## src/rtl/missile_bank_if.sv

```systemverilog
// missile_bank bus: ship/alien inputs, missile/alien-state outputs.
// Parameters must match the missile_bank instance they connect to.
interface missile_bank_if #(
    parameter int NUM_MISSILES = 3,
    parameter int NUM_ALIENS   = 12
);
    logic [7:0]                 keycode;
    logic [9:0]                 ShipX;
    logic [10*NUM_ALIENS-1:0]   AlienX;
    logic [10*NUM_ALIENS-1:0]   AlienY;
    logic                       clear_hits;
    logic [10*NUM_MISSILES-1:0] MissileX;
    logic [10*NUM_MISSILES-1:0] MissileY;
    logic [NUM_MISSILES-1:0]    missile_active;
    logic [NUM_ALIENS-1:0]      alien_hit;
    logic [NUM_ALIENS-1:0]      hit_pulse;
    logic                       all_dead;

    modport master (
        output keycode, ShipX, AlienX, AlienY, clear_hits,
        input  MissileX, MissileY, missile_active,
        input  alien_hit, hit_pulse, all_dead
    );

    modport slave (
        input  keycode, ShipX, AlienX, AlienY, clear_hits,
        output MissileX, MissileY, missile_active,
        output alien_hit, hit_pulse, all_dead
    );
endinterface

```

## src/rtl/missile_bank.sv

```systemverilog
// Player missile engine: launch, flight, alien collision, hit state.
// All state advances once per frame_clk (vertical sync tick).
module missile_bank #(
    parameter int         NUM_MISSILES = 3,
    parameter int         NUM_ALIENS   = 12,
    parameter int         MISSILE_W    = 3,
    parameter int         MISSILE_H    = 6,
    parameter int         ALIEN_SIZE   = 25,
    parameter int         SPEED        = 4,
    parameter int         Y_START      = 434,
    parameter int         Y_TOP        = 6,
    parameter int         X_OFFSET     = 17,
    parameter int         COOLDOWN     = 8,
    parameter logic [7:0] FIRE_KEY     = 8'h2c
) (
    input logic           frame_clk,
    input logic           Reset,
    missile_bank_if.slave bus
);

    localparam logic [9:0]  X_START_RESET = 10'd337;
    localparam logic [9:0]  YS = 10'(Y_START);
    localparam logic [9:0]  YT = 10'(Y_TOP);
    localparam logic [9:0]  SP = 10'(SPEED);
    localparam logic [9:0]  XO = 10'(X_OFFSET);
    localparam logic [10:0] MW = 11'(MISSILE_W);
    localparam logic [10:0] MH = 11'(MISSILE_H);
    localparam logic [10:0] AS = 11'(ALIEN_SIZE);
    localparam int          CW = $clog2(COOLDOWN + 2);
    localparam logic [CW-1:0] CD_LOAD = CW'(COOLDOWN);

    logic [9:0]              mx_q [NUM_MISSILES];
    logic [9:0]              my_q [NUM_MISSILES];
    logic [9:0]              mx_d [NUM_MISSILES];
    logic [9:0]              my_d [NUM_MISSILES];
    logic [NUM_MISSILES-1:0] act_q, act_d;
    logic [NUM_ALIENS-1:0]   hit_q, hit_d;
    logic [NUM_ALIENS-1:0]   pulse_q, pulse_d;
    logic [CW-1:0]           cd_q, cd_d;
    logic                    fire_prev_q;

    logic                    fire_now;
    logic                    launch_req;
    logic                    do_launch;
    logic                    taken;
    logic                    hit_one;
    logic [NUM_ALIENS-1:0]   claimed;
    logic [9:0]              park_x;
    logic [10:0]             ax, ay, mx11, my11;

    // Per-frame next state: launch, retire, collide (lowest slot and
    // lowest alien first), or move up.
    always_comb begin
        fire_now   = (bus.keycode == FIRE_KEY);
        launch_req = fire_now & ~fire_prev_q;
        park_x     = bus.ShipX + XO;
        do_launch  = launch_req && (cd_q == '0) && !(&act_q);
        taken      = 1'b0;
        hit_one    = 1'b0;
        claimed    = '0;
        ax         = '0;
        ay         = '0;
        mx11       = '0;
        my11       = '0;
        act_d      = act_q;

        if (do_launch) begin
            cd_d = CD_LOAD;
        end else if (cd_q != '0) begin
            cd_d = cd_q - CW'(1);
        end else begin
            cd_d = cd_q;
        end

        for (int i = 0; i < NUM_MISSILES; i++) begin
            mx_d[i] = mx_q[i];
            my_d[i] = my_q[i];
            if (!act_q[i]) begin
                mx_d[i]  = park_x;
                my_d[i]  = YS;
                act_d[i] = 1'b0;
                if (do_launch && !taken) begin
                    act_d[i] = 1'b1;
                    taken    = 1'b1;
                end
            end else if (my_q[i] <= YT || my_q[i] < SP) begin
                mx_d[i]  = park_x;
                my_d[i]  = YS;
                act_d[i] = 1'b0;
            end else begin
                hit_one = 1'b0;
                mx11    = {1'b0, mx_q[i]};
                my11    = {1'b0, my_q[i]};
                if (!bus.clear_hits) begin
                    for (int j = 0; j < NUM_ALIENS; j++) begin
                        ax = {1'b0, bus.AlienX[10*j +: 10]};
                        ay = {1'b0, bus.AlienY[10*j +: 10]};
                        if (!hit_one && !hit_q[j] && !claimed[j] &&
                            (mx11 + MW > ax) && (mx11 < ax + AS) &&
                            (my11 + MH > ay) && (my11 < ay + AS)) begin
                            claimed[j] = 1'b1;
                            hit_one    = 1'b1;
                        end
                    end
                end
                if (hit_one) begin
                    mx_d[i]  = park_x;
                    my_d[i]  = YS;
                    act_d[i] = 1'b0;
                end else begin
                    my_d[i] = my_q[i] - SP;
                end
            end
        end

        if (bus.clear_hits) begin
            hit_d   = '0;
            pulse_d = '0;
        end else begin
            hit_d   = hit_q | claimed;
            pulse_d = claimed;
        end
    end

    // Frame state register; reset parks every slot with no pulses.
    always_ff @(posedge frame_clk or posedge Reset) begin
        if (Reset) begin
            for (int i = 0; i < NUM_MISSILES; i++) begin
                mx_q[i] <= X_START_RESET;
                my_q[i] <= YS;
            end
            act_q       <= '0;
            hit_q       <= '0;
            pulse_q     <= '0;
            cd_q        <= '0;
            fire_prev_q <= 1'b0;
        end else begin
            for (int i = 0; i < NUM_MISSILES; i++) begin
                mx_q[i] <= mx_d[i];
                my_q[i] <= my_d[i];
            end
            act_q       <= act_d;
            hit_q       <= hit_d;
            pulse_q     <= pulse_d;
            cd_q        <= cd_d;
            fire_prev_q <= fire_now;
        end
    end

    for (genvar g = 0; g < NUM_MISSILES; g++) begin : g_out
        assign bus.MissileX[10*g +: 10] = mx_q[g];
        assign bus.MissileY[10*g +: 10] = my_q[g];
    end

    assign bus.missile_active = act_q;
    assign bus.alien_hit      = hit_q;
    assign bus.hit_pulse      = pulse_q;
    assign bus.all_dead       = &hit_q;

endmodule

```

## src/flat_wrapper.sv

```systemverilog
// flat-port wrapper written by rule: the top's interface ports become plain ports
module missile_bank_flat 
#(
    parameter int         NUM_MISSILES = 3,
    parameter int         NUM_ALIENS   = 12,
    parameter int         MISSILE_W    = 3,
    parameter int         MISSILE_H    = 6,
    parameter int         ALIEN_SIZE   = 25,
    parameter int         SPEED        = 4,
    parameter int         Y_START      = 434,
    parameter int         Y_TOP        = 6,
    parameter int         X_OFFSET     = 17,
    parameter int         COOLDOWN     = 8,
    parameter logic [7:0] FIRE_KEY     = 8'h2c
)
  (frame_clk, Reset, bus_keycode, bus_ShipX, bus_AlienX, bus_AlienY, bus_clear_hits, bus_MissileX, bus_MissileY, bus_missile_active, bus_alien_hit, bus_hit_pulse, bus_all_dead);
  missile_bank_if #(.NUM_MISSILES(NUM_MISSILES), .NUM_ALIENS(NUM_ALIENS)) bus_i ();
  input logic frame_clk;
  input logic Reset;
  input wire logic [$bits(bus_i.keycode)-1:0] bus_keycode;
  input wire logic [$bits(bus_i.ShipX)-1:0] bus_ShipX;
  input wire logic [$bits(bus_i.AlienX)-1:0] bus_AlienX;
  input wire logic [$bits(bus_i.AlienY)-1:0] bus_AlienY;
  input wire logic [$bits(bus_i.clear_hits)-1:0] bus_clear_hits;
  output wire logic [$bits(bus_i.MissileX)-1:0] bus_MissileX;
  output wire logic [$bits(bus_i.MissileY)-1:0] bus_MissileY;
  output wire logic [$bits(bus_i.missile_active)-1:0] bus_missile_active;
  output wire logic [$bits(bus_i.alien_hit)-1:0] bus_alien_hit;
  output wire logic [$bits(bus_i.hit_pulse)-1:0] bus_hit_pulse;
  output wire logic [$bits(bus_i.all_dead)-1:0] bus_all_dead;
  assign bus_i.keycode = bus_keycode;
  assign bus_i.ShipX = bus_ShipX;
  assign bus_i.AlienX = bus_AlienX;
  assign bus_i.AlienY = bus_AlienY;
  assign bus_i.clear_hits = bus_clear_hits;
  assign bus_MissileX = bus_i.MissileX;
  assign bus_MissileY = bus_i.MissileY;
  assign bus_missile_active = bus_i.missile_active;
  assign bus_alien_hit = bus_i.alien_hit;
  assign bus_hit_pulse = bus_i.hit_pulse;
  assign bus_all_dead = bus_i.all_dead;
  missile_bank #(.NUM_MISSILES(NUM_MISSILES), .NUM_ALIENS(NUM_ALIENS), .MISSILE_W(MISSILE_W), .MISSILE_H(MISSILE_H), .ALIEN_SIZE(ALIEN_SIZE), .SPEED(SPEED), .Y_START(Y_START), .Y_TOP(Y_TOP), .X_OFFSET(X_OFFSET), .COOLDOWN(COOLDOWN), .FIRE_KEY(FIRE_KEY)) u_core (.frame_clk(frame_clk), .Reset(Reset), .bus(bus_i));
endmodule
```

## config.mk

```make
export PLATFORM = asap7
export DESIGN_NAME = missile_bank_flat
export DESIGN_NICKNAME = d
export VERILOG_FILES = /design/src/rtl/missile_bank_if.sv /design/src/rtl/missile_bank.sv /design/src/flat_wrapper.sv
export SDC_FILE = /design/constraint.sdc
export NUM_CORES = 2
export LEC_CHECK = 0
export BUFFER_PORTS_ARGS = -buffer_cell BUFx2_ASAP7_75t_R
export CORE_ASPECT_RATIO = 1.5
export CORE_MARGIN = 0.5
export CORE_UTILIZATION = 40
export CORNER = TC
export CTS_CLUSTER_DIAMETER = 25
export DETAILED_ROUTE_END_ITERATION = 12
export PLACE_DENSITY = 0.62
export SETUP_SLACK_MARGIN = 50.0
export SLEW_MARGIN = 10
export SYNTH_ARGS = -nofsm -noshare
export SYNTH_HDL_FRONTEND = slang
export SYNTH_SLANG_ARGS = --single-unit
```

## constraint.sdc

```tcl
# times in ps, capacitances in fF
create_clock -name frame_clk -period 890 [get_ports frame_clk]
set_clock_uncertainty 5 [all_clocks]
set_input_delay 89 -clock frame_clk [delete_from_list [all_inputs] [get_ports frame_clk]]
set_output_delay 89 -clock frame_clk [all_outputs]
set_load 1 [all_outputs]
```

## asap7_excerpts/config.mk

```make
# Excerpt of asap7/config.mk
# A value set with ?= is a default, which the design's own settings replace.
export DONT_USE_CELLS          = *x1p*_ASAP7* *xp*_ASAP7*
export DONT_USE_CELLS          += SDF* ICG*
export MIN_ROUTING_LAYER       ?= M2
export MIN_CLK_ROUTING_LAYER   ?= M4
export MAX_ROUTING_LAYER       ?= M7
```

## asap7_excerpts/tech.lef

```lef
# Excerpt of asap7/lef/asap7_tech_1x_201209.lef
LAYER M1
  TYPE ROUTING ;
  DIRECTION VERTICAL ;
  PITCH 0.036 ;
  WIDTH 0.018 ;
END M1
LAYER M2
  TYPE ROUTING ;
  DIRECTION HORIZONTAL ;
  WIDTH 0.018 ;
  PITCH 0.045 0.036 ;
END M2
LAYER M3
  TYPE ROUTING ;
  DIRECTION VERTICAL ;
  PITCH 0.036 ;
  WIDTH 0.018 ;
END M3
LAYER M4
  TYPE ROUTING ;
  DIRECTION HORIZONTAL ;
  PITCH 0.048 ;
  WIDTH 0.024 ;
END M4
LAYER M5
  TYPE ROUTING ;
  DIRECTION VERTICAL ;
  PITCH 0.048 ;
  WIDTH 0.024 ;
END M5
LAYER M6
  TYPE ROUTING ;
  DIRECTION HORIZONTAL ;
  PITCH 0.064 ;
  WIDTH 0.032 ;
END M6
LAYER M7
  TYPE ROUTING ;
  DIRECTION VERTICAL ;
  PITCH 0.064 ;
  WIDTH 0.032 ;
  TYPE ROUTING ;
  DIRECTION VERTICAL ;
END M7
# Excerpt of asap7/lef/asap7sc7p5t_28_R_1x_220121a.lef
SITE asap7sc7p5t
  CLASS CORE ;
  SIZE 0.054 BY 0.270 ;
END asap7sc7p5t
```

## asap7_excerpts/setRC.tcl

```tcl
# Excerpt of asap7/setRC.tcl
# kohm/um and fF/um, for estimates until the routed wires are extracted.
set_layer_rc -layer M2 -resistance 4.62311E-02 -capacitance 1.84542E-01
set_layer_rc -layer M3 -resistance 3.63251E-02 -capacitance 1.53955E-01
set_layer_rc -layer M4 -resistance 2.03083E-02 -capacitance 1.89434E-01
set_layer_rc -layer M5 -resistance 1.93005E-02 -capacitance 1.71593E-01
set_layer_rc -layer M6 -resistance 1.18619E-02 -capacitance 1.76146E-01
set_layer_rc -layer M7 -resistance 1.25311E-02 -capacitance 1.47030E-01
set_wire_rc -signal -resistance 3.23151E-02 -capacitance 1.73323E-01
set_wire_rc -clock -resistance 5.13971E-02 -capacitance 1.44549E-01
```

## asap7_excerpts/cells.lib

```liberty
/* Excerpt of the cell library that the flow read, with its values unchanged. Cells: for some kinds
   of gate, the type with the most total area after synthesis. Some cells of the worst setup path
   after layout are included. Some of that path's arcs have their delay table, with only the index
   points near the path's slews and loads. Of an arc's conditions, only those that set its delay on
   the path are kept. Units and nominal conditions, the same in each file, are given once. Other
   cells, attributes and tables are omitted. */
/* asap7/lib/NLDM/asap7sc7p5t_AO_RVT_TT_nldm_211120.lib.gz */
library (asap7sc7p5t_AO_RVT_TT_nldm_211120) {
  delay_model : table_lookup;
  capacitive_load_unit (1,ff);
  leakage_power_unit : "1pW";
  time_unit : "1ps";
  voltage_unit : "1V";
  nom_temperature : 25;
  nom_voltage : 0.7;
  operating_conditions (PVT_0P7V_25C) {
    process : 1;
    temperature : 25;
    voltage : 0.7;
  }
  lu_table_template (delay_template_7x7_x1) {
    variable_1 : input_net_transition;
    variable_2 : total_output_net_capacitance;
  }
  cell (AO21x1_ASAP7_75t_R) {
    area : 0.08748;
    leakage_power () {
      value : 121.333;
    }
    pin (Y) {
      direction : output;
      function : "(A1 * A2) + (B)";
      max_capacitance : 46.08;
    }
    pin (A1) {
      direction : input;
      capacitance : 0.556025;
      rise_capacitance : 0.556025;
      fall_capacitance : 0.547479;
    }
    pin (A2) {
      direction : input;
      capacitance : 0.57002;
      rise_capacitance : 0.57002;
      fall_capacitance : 0.56961;
    }
    pin (B) {
      direction : input;
      capacitance : 0.570737;
      rise_capacitance : 0.56451;
      fall_capacitance : 0.570737;
    }
  }
  cell (AO221x1_ASAP7_75t_R) {
    area : 0.1458;
    pin (Y) {
      direction : output;
      function : "(A1 * A2) + (B1 * B2) + (C)";
      max_capacitance : 46.08;
      timing () {
        related_pin : "B2";
        timing_sense : positive_unate;
        timing_type : combinational;
        when : "(A1 * !A2 * B1 * !C)";
        cell_fall (delay_template_7x7_x1) {
          index_1 ("20, 40, 80");
          index_2 ("0.72, 1.44");
          values ( \
            "31.5795, 35.1808", \
            "37.4511, 41.0643", \
            "46.1815, 49.9456" \
          );
        }
      }
    }
    pin (A1) {
      direction : input;
      capacitance : 0.47191;
      rise_capacitance : 0.464921;
      fall_capacitance : 0.47191;
    }
    pin (A2) {
      direction : input;
      capacitance : 0.437606;
      rise_capacitance : 0.435392;
      fall_capacitance : 0.437606;
    }
    pin (B1) {
      direction : input;
      capacitance : 0.517836;
      rise_capacitance : 0.517645;
      fall_capacitance : 0.517836;
    }
    pin (B2) {
      direction : input;
      capacitance : 0.484954;
      rise_capacitance : 0.484954;
      fall_capacitance : 0.479405;
    }
    pin (C) {
      direction : input;
      capacitance : 0.481658;
      rise_capacitance : 0.475252;
      fall_capacitance : 0.481658;
    }
  }
}
/* asap7/lib/NLDM/asap7sc7p5t_INVBUF_RVT_TT_nldm_220122.lib.gz */
library (asap7sc7p5t_INVBUF_RVT_TT_nldm_211120) {
  lu_table_template (delay_template_7x7_x1) {
    variable_1 : input_net_transition;
    variable_2 : total_output_net_capacitance;
  }
  cell (BUFx2_ASAP7_75t_R) {
    area : 0.0729;
    leakage_power () {
      value : 136.426;
    }
    pin (Y) {
      direction : output;
      function : "A";
      max_capacitance : 92.16;
    }
    pin (A) {
      direction : input;
      capacitance : 0.534279;
      rise_capacitance : 0.534279;
      fall_capacitance : 0.53423;
    }
  }
  cell (BUFx3_ASAP7_75t_R) {
    area : 0.08748;
    pin (Y) {
      direction : output;
      function : "A";
      max_capacitance : 92.16;
      timing () {
        related_pin : "A";
        timing_sense : positive_unate;
        timing_type : combinational;
        cell_rise (delay_template_7x7_x1) {
          index_1 ("20, 40, 80");
          index_2 ("2.88, 5.76, 11.52");
          values ( \
            "22.7706, 26.961, 34.7612", \
            "28.069, 32.3295, 40.228", \
            "35.2581, 39.5581, 47.4627" \
          );
        }
      }
    }
    pin (A) {
      direction : input;
      capacitance : 0.62959;
      rise_capacitance : 0.62959;
      fall_capacitance : 0.629566;
    }
  }
  cell (INVx1_ASAP7_75t_R) {
    area : 0.04374;
    pin (Y) {
      direction : output;
      function : "!A";
      max_capacitance : 46.08;
      timing () {
        related_pin : "A";
        timing_sense : negative_unate;
        timing_type : combinational;
        cell_fall (delay_template_7x7_x1) {
          index_1 ("40, 80, 160");
          index_2 ("11.52, 23.04");
          values ( \
            "53.655, 90.7296", \
            "68.0362, 105.158", \
            "92.1292, 134.491" \
          );
        }
      }
    }
    pin (A) {
      direction : input;
      capacitance : 0.619928;
      rise_capacitance : 0.619928;
      fall_capacitance : 0.619647;
    }
  }
}
/* asap7/lib/NLDM/asap7sc7p5t_OA_RVT_TT_nldm_211120.lib.gz */
library (asap7sc7p5t_OA_RVT_TT_nldm_211120) {
  lu_table_template (delay_template_7x7_x1) {
    variable_1 : input_net_transition;
    variable_2 : total_output_net_capacitance;
  }
  cell (OA21x2_ASAP7_75t_R) {
    area : 0.10206;
    leakage_power () {
      value : 177.822;
    }
    pin (Y) {
      direction : output;
      function : "(A1 * B) + (A2 * B)";
      max_capacitance : 92.16;
    }
    pin (A1) {
      direction : input;
      capacitance : 0.554684;
      rise_capacitance : 0.547145;
      fall_capacitance : 0.554684;
    }
    pin (A2) {
      direction : input;
      capacitance : 0.584891;
      rise_capacitance : 0.583924;
      fall_capacitance : 0.584891;
    }
    pin (B) {
      direction : input;
      capacitance : 0.572654;
      rise_capacitance : 0.572654;
      fall_capacitance : 0.565111;
    }
  }
  cell (OA222x2_ASAP7_75t_R) {
    area : 0.17496;
    pin (Y) {
      direction : output;
      function : "(A1 * B1 * C1) + (A1 * B1 * C2) + (A1 * B2 * C1) + (A1 * B2 * C2) + (A2 * B1 * C1) + (A2 * B1 * C2) + (A2 * B2 * C1) + (A2 * B2 * C2)";
      max_capacitance : 92.16;
      timing () {
        related_pin : "C1";
        timing_sense : positive_unate;
        timing_type : combinational;
        when : "(!A1 * A2 * !B1 * B2 * !C2)";
        cell_fall (delay_template_7x7_x1) {
          index_1 ("10, 20, 40");
          index_2 ("2.88, 5.76");
          values ( \
            "37.0752, 43.5665", \
            "40.1798, 46.6696", \
            "46.9545, 53.4361" \
          );
        }
      }
    }
    pin (A1) {
      direction : input;
      capacitance : 0.589071;
      rise_capacitance : 0.588953;
      fall_capacitance : 0.589071;
    }
    pin (A2) {
      direction : input;
      capacitance : 0.54543;
      rise_capacitance : 0.538624;
      fall_capacitance : 0.54543;
    }
    pin (B1) {
      direction : input;
      capacitance : 0.544597;
      rise_capacitance : 0.544597;
      fall_capacitance : 0.538149;
    }
    pin (B2) {
      direction : input;
      capacitance : 0.498912;
      rise_capacitance : 0.497985;
      fall_capacitance : 0.498912;
    }
    pin (C1) {
      direction : input;
      capacitance : 0.548482;
      rise_capacitance : 0.548482;
      fall_capacitance : 0.541228;
    }
    pin (C2) {
      direction : input;
      capacitance : 0.515187;
      rise_capacitance : 0.515187;
      fall_capacitance : 0.514814;
    }
  }
}
/* asap7/lib/NLDM/asap7sc7p5t_SEQ_RVT_TT_nldm_220123.lib */
library (asap7sc7p5t_SEQ_RVT_TT_nldm_220123) {
  cell (DFFASRHQNx1_ASAP7_75t_R) {
    area : 0.37908;
    leakage_power () {
      value : 288.555;
    }
    pin (QN) {
      direction : output;
      function : "IQN";
      max_capacitance : 46.08;
    }
    pin (CLK) {
      direction : input;
      capacitance : 0.462899;
      rise_capacitance : 0.462899;
      fall_capacitance : 0.461096;
    }
    pin (D) {
      direction : input;
      capacitance : 0.561679;
      rise_capacitance : 0.561679;
      fall_capacitance : 0.558755;
    }
    pin (RESETN) {
      direction : input;
      capacitance : 0.73979;
      rise_capacitance : 0.73979;
      fall_capacitance : 0.737324;
    }
    pin (SETN) {
      direction : input;
      capacitance : 1.07945;
      rise_capacitance : 1.07724;
      fall_capacitance : 1.07945;
    }
    ff (IQN,IQNN) {
      clear : "!SETN";
      clocked_on : "CLK";
      next_state : "!D";
      preset : "!RESETN";
    }
  }
}
/* asap7/lib/NLDM/asap7sc7p5t_SIMPLE_RVT_TT_nldm_211120.lib.gz */
library (asap7sc7p5t_SIMPLE_RVT_TT_nldm_211120) {
  lu_table_template (delay_template_7x7_x1) {
    variable_1 : input_net_transition;
    variable_2 : total_output_net_capacitance;
  }
  cell (AND5x1_ASAP7_75t_R) {
    area : 0.11664;
    pin (Y) {
      direction : output;
      function : "(A * B * C * D * E)";
      max_capacitance : 368.64;
      timing () {
        related_pin : "C";
        timing_sense : positive_unate;
        timing_type : combinational;
        cell_rise (delay_template_7x7_x1) {
          index_1 ("40, 80");
          index_2 ("5.76, 11.52, 23.04");
          values ( \
            "65.6967, 89.2544, 134.928", \
            "71.9429, 95.6734, 141.4" \
          );
        }
      }
    }
    pin (A) {
      direction : input;
      capacitance : 0.515454;
      rise_capacitance : 0.513543;
      fall_capacitance : 0.515454;
    }
    pin (B) {
      direction : input;
      capacitance : 0.467662;
      rise_capacitance : 0.467662;
      fall_capacitance : 0.45698;
    }
    pin (C) {
      direction : input;
      capacitance : 0.466734;
      rise_capacitance : 0.466734;
      fall_capacitance : 0.454886;
    }
    pin (D) {
      direction : input;
      capacitance : 0.468173;
      rise_capacitance : 0.468173;
      fall_capacitance : 0.455267;
    }
    pin (E) {
      direction : input;
      capacitance : 0.505024;
      rise_capacitance : 0.505024;
      fall_capacitance : 0.491115;
    }
  }
  cell (MAJx2_ASAP7_75t_R) {
    area : 0.13122;
    leakage_power () {
      value : 196.641;
    }
    pin (Y) {
      direction : output;
      function : "(A * B) + (A * C) + (B * C)";
      max_capacitance : 92.16;
    }
    pin (A) {
      direction : input;
      capacitance : 0.597618;
      rise_capacitance : 0.597254;
      fall_capacitance : 0.597618;
    }
    pin (B) {
      direction : input;
      capacitance : 1.12771;
      rise_capacitance : 1.11877;
      fall_capacitance : 1.12771;
    }
    pin (C) {
      direction : input;
      capacitance : 0.95901;
      rise_capacitance : 0.95901;
      fall_capacitance : 0.958178;
    }
  }
  cell (OR4x1_ASAP7_75t_R) {
    area : 0.10206;
    pin (Y) {
      direction : output;
      function : "(A) + (B) + (C) + (D)";
      max_capacitance : 46.08;
      timing () {
        related_pin : "C";
        timing_sense : positive_unate;
        timing_type : combinational;
        cell_fall (delay_template_7x7_x1) {
          index_1 ("20, 40, 80");
          index_2 ("1.44, 2.88");
          values ( \
            "43.1296, 49.7185", \
            "46.9748, 53.553", \
            "53.1594, 59.9944" \
          );
        }
      }
    }
    pin (A) {
      direction : input;
      capacitance : 0.596175;
      rise_capacitance : 0.596175;
      fall_capacitance : 0.592498;
    }
    pin (B) {
      direction : input;
      capacitance : 0.551855;
      rise_capacitance : 0.541074;
      fall_capacitance : 0.551855;
    }
    pin (C) {
      direction : input;
      capacitance : 0.547777;
      rise_capacitance : 0.537029;
      fall_capacitance : 0.547777;
    }
    pin (D) {
      direction : input;
      capacitance : 0.567232;
      rise_capacitance : 0.554792;
      fall_capacitance : 0.567232;
    }
  }
}
```

* After elaboration in Yosys (flattened, before gate mapping)
Index checks and enable logic that the tools add are counted.
Storage, ports and cells: input port bits 261, logic and storage cells 713, register bits after elaboration 92, output and inout bits 88
Operators by class: reductions and logical operators 285, add/subtract/negate cells 35, magnitude comparators 150, mux-type cells 225, eq/ne operators 4, bitwise gates (word level) 3
Operators by type and width (count):
- > comparator 11 x 10 -> 1 bit | 72
- less-than comparator 10 x 11 -> 1 bit | 72
- adder 10 x 5 -> 11 bit (second input constant) | 24
- logical AND 1 bit | 205
- two-way mux 1 bit | 194
- two-way mux 10 bit | 18
- two-way mux 12 bit | 11
- logical NOT 1 bit | 72
- adder 10 x 2 -> 11 bit (second input constant) | 3
- adder 10 x 3 -> 11 bit (second input constant) | 3
- <= comparator 10 x 3 -> 1 bit (second input constant) | 3
- less-than comparator 10 x 3 -> 1 bit (second input constant) | 3
- subtractor 10 x 3 -> 10 bit (second input constant) | 3
- OR 12 bit | 1
- AND reduction 12 bit | 1
- adder 10 x 5 -> 10 bit (second input constant) | 1
- inequality test 3 bit (second input constant) | 3
- equality test 8 x 6 -> 1 bit (second input constant) | 1
- two-way mux 4 bit | 2
- logical NOT 4 bit | 1
- nonzero test 4 bit | 1
- subtractor 4 x 1 -> 4 bit (second input constant) | 1
- logical OR 1 bit | 3
- AND reduction 3 bit | 1
- other kinds (3) | 3

* Logic depth before layout (Yosys ltp)
depth after elaboration 385, mapped depth 22, depth with buffers taken out 19

* Worst setup path before layout
No wires, ideal clock.
kind register to register, from register u_core.my_q, in the netlist u_core.bus.MissileY[8], to register u_core.mx_q, in the netlist u_core.bus.MissileX[25], clock period less this slack 763.1 ps, path slack 126.9 ps, path buffers 3, cell stages (with the launch flop) 23, required time 859.6 ps, data arrival time 732.8 ps, library setup time 25.4 ps, cell sequence DFFASRHQNx1 > BUFx2 > OR4x1 > OR2x2 > BUFx6f > INVx3 > FAx1 > OR2x2 > AO221x1 > AO211x2 > AOI211x1 > OR4x1 > AND5x2 > AND4x2 > AO221x1 > OA21x2 > AND5x1 > AOI211x1 > OR4x1 > OR4x1 > BUFx3 > AO211x2 > OAI21x1
On the way: longest elaborated chain between the ends 150, elaborated cells on any way between the ends 450, those cells by class add/sub: 1; order compare: 26; eq/ne: 1; mux: 165; reduce/logical: 257
RTL lines:
- start: declaration | line missile_bank.sv:33 | logic [9:0] my_q [NUM_MISSILES];
- start signal: indexed assignment | line missile_bank.sv:140 | my_q[i] <= my_d[i];
- adder 10 x 3 -> 11 bit | line missile_bank.sv:100 | (my11 + MH > ay) && (my11 < ay + AS)) begin
- > comparator 11 x 10 -> 1 bit | line missile_bank.sv:100
- logical AND 1 bit | line missile_bank.sv:99 | (mx11 + MW > ax) && (mx11 < ax + AS) &&
- logical AND 1 bit | line missile_bank.sv:100
- two-way mux 1 bit | line missile_bank.sv:98 | if (!hit_one && !hit_q[j] && !claimed[j] &&
- two-way mux 12 bit | line missile_bank.sv:94 | if (!bus.clear_hits) begin
- two-way mux 12 bit (*) | line missile_bank.sv:86 | end else if (my_q[i] <= YT || my_q[i] < SP) begin
- two-way mux 12 bit (*) | line missile_bank.sv:78 | if (!act_q[i]) begin
- [132 not listed]
- logical AND 1 bit (2 in a row) | line missile_bank.sv:98
- logical AND 1 bit (2 in a row) | line missile_bank.sv:99
- logical AND 1 bit | line missile_bank.sv:100
- two-way mux 1 bit (*) | line missile_bank.sv:98
- two-way mux 1 bit (*) | line missile_bank.sv:94
- two-way mux 1 bit (*) | line missile_bank.sv:86
- two-way mux 1 bit (*) | line missile_bank.sv:78
- inequality test 3 bit (no line) (*)
- end signal: indexed assignment | line missile_bank.sv:139 | mx_q[i] <= mx_d[i];
- end: declaration | line missile_bank.sv:32 | logic [9:0] mx_q [NUM_MISSILES];
Mark *: on every way between the ends. The rest lies on a longest branch, timed or not. The select of a mux whose other input is x is not followed. A chain may end at the register's enable or synchronous reset.

* Final worst setup path
from register u_core.mx_q, in the netlist u_core.bus.MissileX[0], to register u_core.mx_q, in the netlist u_core.bus.MissileX[28]
On the way: longest elaborated chain between the ends 152, elaborated cells on any way between the ends 449, those cells by class add/sub: 1; order compare: 24; eq/ne: 1; mux: 165; reduce/logical: 258
RTL lines (line):
- adder 10 x 2 -> 11 bit | missile_bank.sv:99
- > comparator 11 x 10 -> 1 bit | missile_bank.sv:99
- logical AND 1 bit | missile_bank.sv:98
- logical AND 1 bit (2 in a row) | missile_bank.sv:99
- logical AND 1 bit | missile_bank.sv:100
- two-way mux 1 bit | missile_bank.sv:98
- two-way mux 12 bit (*) | missile_bank.sv:94
- two-way mux 12 bit (*) | missile_bank.sv:86
- [133 not listed]
- logical AND 1 bit (2 in a row) | missile_bank.sv:98
- logical AND 1 bit (2 in a row) | missile_bank.sv:99
- logical AND 1 bit | missile_bank.sv:100
- two-way mux 1 bit (*) | missile_bank.sv:98
- two-way mux 1 bit (*) | missile_bank.sv:94
- two-way mux 1 bit (*) | missile_bank.sv:86
- two-way mux 1 bit (*) | missile_bank.sv:78
- inequality test 3 bit (no line) (*)
Marks and branches as above.

* Use of the excerpt's cells after synthesis
Instances and area:
- MAJx2 | count 384, area of all instances 50.388 um2
- AO21x1 | count 444, area of all instances 38.841 um2
- BUFx2 | count 517, area of all instances 37.689 um2
- OA21x2 | count 336, area of all instances 34.292 um2
- DFFASRHQNx1 | count 89, area of all instances 33.738 um2
- AO221x1 | count 128, area of all instances 18.662 um2
- OA222x2 | count 53, area of all instances 9.273 um2
- INVx1 | count 167, area of all instances 7.305 um2
- OR4x1 | count 60, area of all instances 6.124 um2
- AND5x1 | count 19, area of all instances 2.216 um2
- BUFx3 | count 17, area of all instances 1.487 um2
- other types (42) | count 2283, area of all instances 277.939 um2
- total | count 4497, area of all instances 517.954 um2

* Slew, load and delay along the final worst setup path
Loads are pin plus wire capacitance. Wire resistance can move a delay away from a plain table lookup.
Start of the path: kind register to register, launch clock arrival 57.4 ps
Arcs:
- DFFASRHQNx1 | arc CLK -> QN, transitions rise -> rise, wire delay to the input 0.0 ps, input transition 15.7 ps, fanout 3, output load 3.23 fF, arc delay 70.2 ps, arrival at the output 127.6 ps
- BUFx6f | arc A -> Y, transitions rise -> rise, wire delay to the input 0.4 ps, input transition 42.9 ps, fanout 38, output load 33.75 fF, arc delay 32.0 ps, arrival at the output 159.9 ps
- INVx1 | arc A -> Y, transitions rise -> fall, wire delay to the input 30.0 ps, input transition 108.5 ps, fanout 10, output load 12.26 fF, arc delay 78.1 ps, arrival at the output 268.0 ps
- OA21x2 | arc A1 -> Y, transitions fall -> fall, wire delay to the input 1.3 ps, input transition 104.9 ps, fanout 4, output load 4.21 fF, arc delay 48.6 ps, arrival at the output 317.8 ps
- AO221x1 | arc B2 -> Y, transitions fall -> fall, wire delay to the input 0.5 ps, input transition 23.8 ps, fanout 1, output load 0.89 fF, arc delay 33.5 ps, arrival at the output 351.8 ps
- OA211x2 | arc A1 -> Y, transitions fall -> fall, wire delay to the input 0.1 ps, input transition 14.3 ps, fanout 1, output load 1.12 fF, arc delay 33.0 ps, arrival at the output 384.9 ps
- OA222x2 | arc C1 -> Y, transitions fall -> fall, wire delay to the input 0.2 ps, input transition 14.2 ps, fanout 3, output load 3.22 fF, arc delay 38.8 ps, arrival at the output 423.9 ps
- OA211x2 | arc A1 -> Y, transitions fall -> fall, wire delay to the input 0.7 ps, input transition 20.6 ps, fanout 1, output load 1.00 fF, arc delay 34.2 ps, arrival at the output 458.7 ps
- AOI211x1 | arc B -> Y, transitions fall -> rise, wire delay to the input 0.1 ps, input transition 13.8 ps, fanout 3, output load 3.71 fF, arc delay 32.3 ps, arrival at the output 491.1 ps
- AND5x1 | arc C -> Y, transitions rise -> rise, wire delay to the input 1.0 ps, input transition 57.5 ps, fanout 1, output load 0.83 fF, arc delay 48.2 ps, arrival at the output 540.3 ps
- AND4x1 | arc D -> Y, transitions rise -> rise, wire delay to the input 0.1 ps, input transition 18.0 ps, fanout 3, output load 2.35 fF, arc delay 40.1 ps, arrival at the output 580.5 ps
- OA21x2 | arc A2 -> Y, transitions rise -> rise, wire delay to the input 0.4 ps, input transition 29.7 ps, fanout 5, output load 3.98 fF, arc delay 33.7 ps, arrival at the output 614.5 ps
- AND5x1 | arc B -> Y, transitions rise -> rise, wire delay to the input 0.5 ps, input transition 24.2 ps, fanout 2, output load 1.61 fF, arc delay 44.5 ps, arrival at the output 659.5 ps
- AOI211x1 | arc A1 -> Y, transitions rise -> fall, wire delay to the input 0.2 ps, input transition 24.4 ps, fanout 2, output load 1.94 fF, arc delay 26.0 ps, arrival at the output 685.6 ps
- OR4x1 | arc C -> Y, transitions fall -> fall, wire delay to the input 0.1 ps, input transition 36.4 ps, fanout 2, output load 2.14 fF, arc delay 49.3 ps, arrival at the output 735.1 ps
- OR4x1 | arc A -> Y, transitions fall -> fall, wire delay to the input 0.4 ps, input transition 24.7 ps, fanout 2, output load 3.39 fF, arc delay 48.4 ps, arrival at the output 783.8 ps
- AOI21x1 | arc A2 -> Y, transitions fall -> rise, wire delay to the input 1.0 ps, input transition 34.0 ps, fanout 3, output load 4.55 fF, arc delay 32.7 ps, arrival at the output 817.5 ps
- BUFx3 | arc A -> Y, transitions rise -> rise, wire delay to the input 0.6 ps, input transition 77.3 ps, fanout 5, output load 4.66 fF, arc delay 37.3 ps, arrival at the output 855.5 ps
- OA21x2 | arc A2 -> Y, transitions rise -> rise, wire delay to the input 0.2 ps, input transition 20.0 ps, fanout 1, output load 0.76 fF, arc delay 23.3 ps, arrival at the output 879.0 ps
End of the path: data arrival time 879.0 ps, required time 922.8 ps, path slack 43.8 ps

==> flow_summary_export.csv <==
group,metric,value,unit
placed_design,io_buffers,345,
critical_path,critPathMostFrequentCell,"OA21x2",
routing,vias,51500,
routing,drt_wl_total,20.6,mm
routing,antenna_left,0,
routing,dr.first_iter.drc_count,1576,
cts,cts.root.buffer_cell,"BUFx16f",
floorplan,area_enclosed_by_the_die_boundary,1370,um2
critical_path,critPathTopFamily,"compound AO/OA/AOI/OAI gates",
floorplan,fp.dieW,30.4,um
timing,timing.final.ws_setup,43.8,ps
critical_path,category_of_the_worst_setup_path_capture_point,"flip-flop",
critical_path,crit_path_start_kind,"flip-flop",
hold_path,hold_path.startpoint,"bus_keycode[3]",
routing,m2Wirelength,6.30,mm
placed_design,finalWeightedCongestion,0.745,
cts,tritoncts_num_sinks,89,
finish,final_common_cell,"AO21x1",
critical_path,critPathKind,"flip-flop to flip-flop",
finish,area_growth,4.28,%
routing,m4WireLength,2.73,mm
timing,timing_worst_slew_pin_value,218,ps
cts,cts.clk_slew.worst_paths,16,ps
finish,most_used_cells_in_the_layout_excluding_fill_and_tap_cells,"AO21x1, MAJx2, BUFx2",
cts,tritoncts_clock_tree,"done",
critical_path,cp_max_fo,38,
timing,timing_max_transition_violations_final,0,
critical_path,worst-r2r-cell-count,18,
timing,timing.final.hold_violations,0,
grt,grt_overflow_total,0,
synth,average_cell_area_after_synthesis,0.115,um2
critical_path,cpMaxStageDelayCell,"INVx1",
grt,number_of_global_route_vias_before_repair,41300,
critical_path,worstReg2RegEnd,"u_core.bus.MissileX[28]",
grt,pin_count_of_the_biggest_net_entering_global_routing,53,
floorplan,coreArea,1290,um2
synth,postSynth.asyncResetShare,100,%
hold_path,holdPathStages,2,
cts,cts-hold-fix-buffers,0,
floorplan,die_y,45.1,um
synth,post_synthesis_cell_count,4497,
finish,final_net_count,4843,
routing,drc,0,
timing,period_minus_slack,846,ps
finish,post_route_cells_drive_above_1_share,53.6,%
synth,yosysWarningCount,1,
timing,fin_crit_sh,95.1,%
grt,grt_use_total,17.1,%
flow_run,cap_violations,0,
outcome,status,"finished, final reports clean",
grt,grt_pass1_wl,28.2,mm
routing,wire_per_inst,4.13,um
finish,diodes,0,
synth,synth_seq_area_share,6.51,%
power_and_ir_drop,irDropWorstVdd,1430,uV
critical_path,worst-endpoint-arrival,879,ps
placed_design,dp.cells,4955,
hold_path,worstHoldEndpoint,"u_core.fire_prev_q",
critical_path,required_worst_endpoint,923,ps
cts,cts-buffers-inserted,9,
cts,clock_latency,60,ps
critical_path,rrSetupSlack,44,ps
routing,m3_wirelength,9.90,mm
placed_design,dp_slack,30.4,ps
timing,finalSetupViolations,0,
placed_design,place_hpwl,16.5,mm
critical_path,critical_path_cell_sequence,"BUFx6f, INVx1, OA21x2, AO221x1, OA211x2, OA222x2, OA211x2, AOI211x1, AND5x1, AND4x1, OA21x2, AND5x1, AOI211x1, OR4x1, OR4x1, AOI21x1, BUFx3, OA21x2",
synth,ys_ff_latch,89,
critical_path,critical_path_buf_inv_count,3,
critical_path,timing.rr.start,"u_core.bus.MissileX[0]",
timing,rsz_0062_raised_after_global_routing,"yes",
routing,via_per_inst,10.3,
power_and_ir_drop,p_leak,430,nW
critical_path,cpPeakStageDelay,78,ps
synth,synth.distinct_cells,53,
cts,htreeDepth,3,
hold_path,timing.hold.worst.class,"primary input to flip-flop",
floorplan,rows,163,
finish,post_layout_nonfiller_instances,4994,
synth,dominantRegCellSynth,"DFFASRHQNx1",
timing,relative_slew_slack,32.0,%
floorplan,floorplan.io_pins,349,
timing,fmax,1180,MHz
floorplan,start_util,40.1,%
timing,fin_tns_setup,0,ps
routing,drtPass1Iterations,6,
synth,syn_area,518,um2
power_and_ir_drop,pwr_density_cell,2040,nW/um2
cts,number_of_buffers_between_clock_root_and_the_deepest_sink,2,
[final cells by class]
cell class / instances / area [um2]
Clock inverter: 5 / 0.919
Fill cell: 6708 / 750
Inverter: 169 / 7.52
Clock buffer: 11 / 3.16
Multi-Input combinational cell: 3700 / 437
Sequential cell: 89 / 33.7
Tie cell: 92 / 4.02
Tap cell: 408 / 11.9
Timing Repair Buffer: 520 / 41.7
[cell families (layout without fill, tap and decap cells)]
family | after synthesis | count (layout) | share of synthesized area [%]
other | 2 | 92 | 0.0169
flip-flops | 89 | 89 | 6.51
AO/OA/AOI/OAI | 1929 | 1929 | 46.7
AND/OR/NAND/NOR | 1174 | 1174 | 21.3
XOR/XNOR | 212 | 212 | 6.57
adder cells (fa/ha/maj) | 385 | 385 | 9.77
buffers and inverters | 706 | 705 | 9.08
[report_power, final]
part	internal (W)	switching [W]	total, W	leakage [nW]
registers	0.0000880	0.0000138	0.000102	14.7
clock network	0.0000789	0.0000618	0.000141	5.66
logic	0.000415	0.000446	0.000861	410
total	0.000582	0.000522	0.00110	430
[worst max path at each step]
stage	from	end	slack, ps	depth (start not counted)
2_1_floorplan	u_core.bus.MissileY[8]	u_core.bus.MissileX[25]	127	22
5_1_grt	u_core.bus.MissileX[11]	u_core.bus.MissileY[24]	48	18
3_5_place_dp	u_core.bus.MissileY[3]	u_core.bus.MissileX[21]	30	20
4_1_cts	u_core.bus.MissileY[4]	u_core.bus.MissileY[22]	56	20
6_report	u_core.bus.MissileX[0]	u_core.bus.MissileX[28]	44	18
3_3_place_gp	u_core.bus.MissileY[3]	u_core.bus.MissileX[22]	38	20
[worst reg2reg max path: cells and delay by family, from the launching register on]
| family | cells | stage delay (ps) |
|---|---|---|
| compound gates | 10 | 341 |
| simple gates | 5 | 233 |
| buf+inv | 3 | 178 |
| flops | 1 | 70 |
[synth_stat cells (89+ instances only)]
library cell | n | share of area, %
AO221x1 | 128 | 3.6
OR3x1 | 152 | 2.6
OR2x2 | 213 | 3.6
XNOR2x2 | 134 | 4.1
INVx1 | 167 | 1.4
MAJx2 | 384 | 9.7
AO22x1 | 154 | 3.9
NAND2x1 | 136 | 2.3
AND3x1 | 170 | 2.9
OA211x2 | 194 | 4.4
OAI21x1 | 90 | 2.0
BUFx2 | 517 | 7.3
OA21x2 | 336 | 6.6
DFFASRHQNx1 | 89 | 6.5
OA22x2 | 130 | 3.7
AO21x1 | 444 | 7.5
AND2x2 | 214 | 3.6
[per-layer routing]
metal  share of wire (%)  global-route usage, %  vias up
M7                  0.41                  0.599        -
M6                 0.068                 0.0458       16
M5                   7.6                   8.23       16
M4                    13                   4.93      653
M3                    48                   34.6     4981
M2                    31                   35.3    28500
M1                     -                      -    17400
[per-stage QoR]
step	total power, W	utilization [%]	cell area, um2	hold slack [ps]
detailed placement	0.000936	41.4	534	63.8
CTS	0.00108	41.7	538	47.2
global placement	0.000935	41.4	534	62.7
floorplan	0.000800	-	522	60.1
finish	0.00110	41.9	540	52.5
global route	0.00112	41.9	540	50.7
[registers in the layout (all words and copies together) (netlist names)]
| name | count |
|---|---|
| u_core.bus.missile_active | 3 |
| u_core.bus.MissileX | 30 |
| u_core.bus.hit_pulse | 12 |
| u_core.fire_prev_q | 1 |
| u_core.cd_q | 4 |
| u_core.bus.alien_hit | 12 |
| u_core.bus.MissileY | 27 |
[repair_timing]
action / CTS / global route
gates resized for setup: 3 / 10
pin swaps: 2 / 9
setup endpoints to repair: 18 / 15
gates cloned: 0 / 2
setup buffers: 5 / 16
hold endpoints to repair: 0 / 0
No activity file was read; power rests on OpenSTA's default activity.
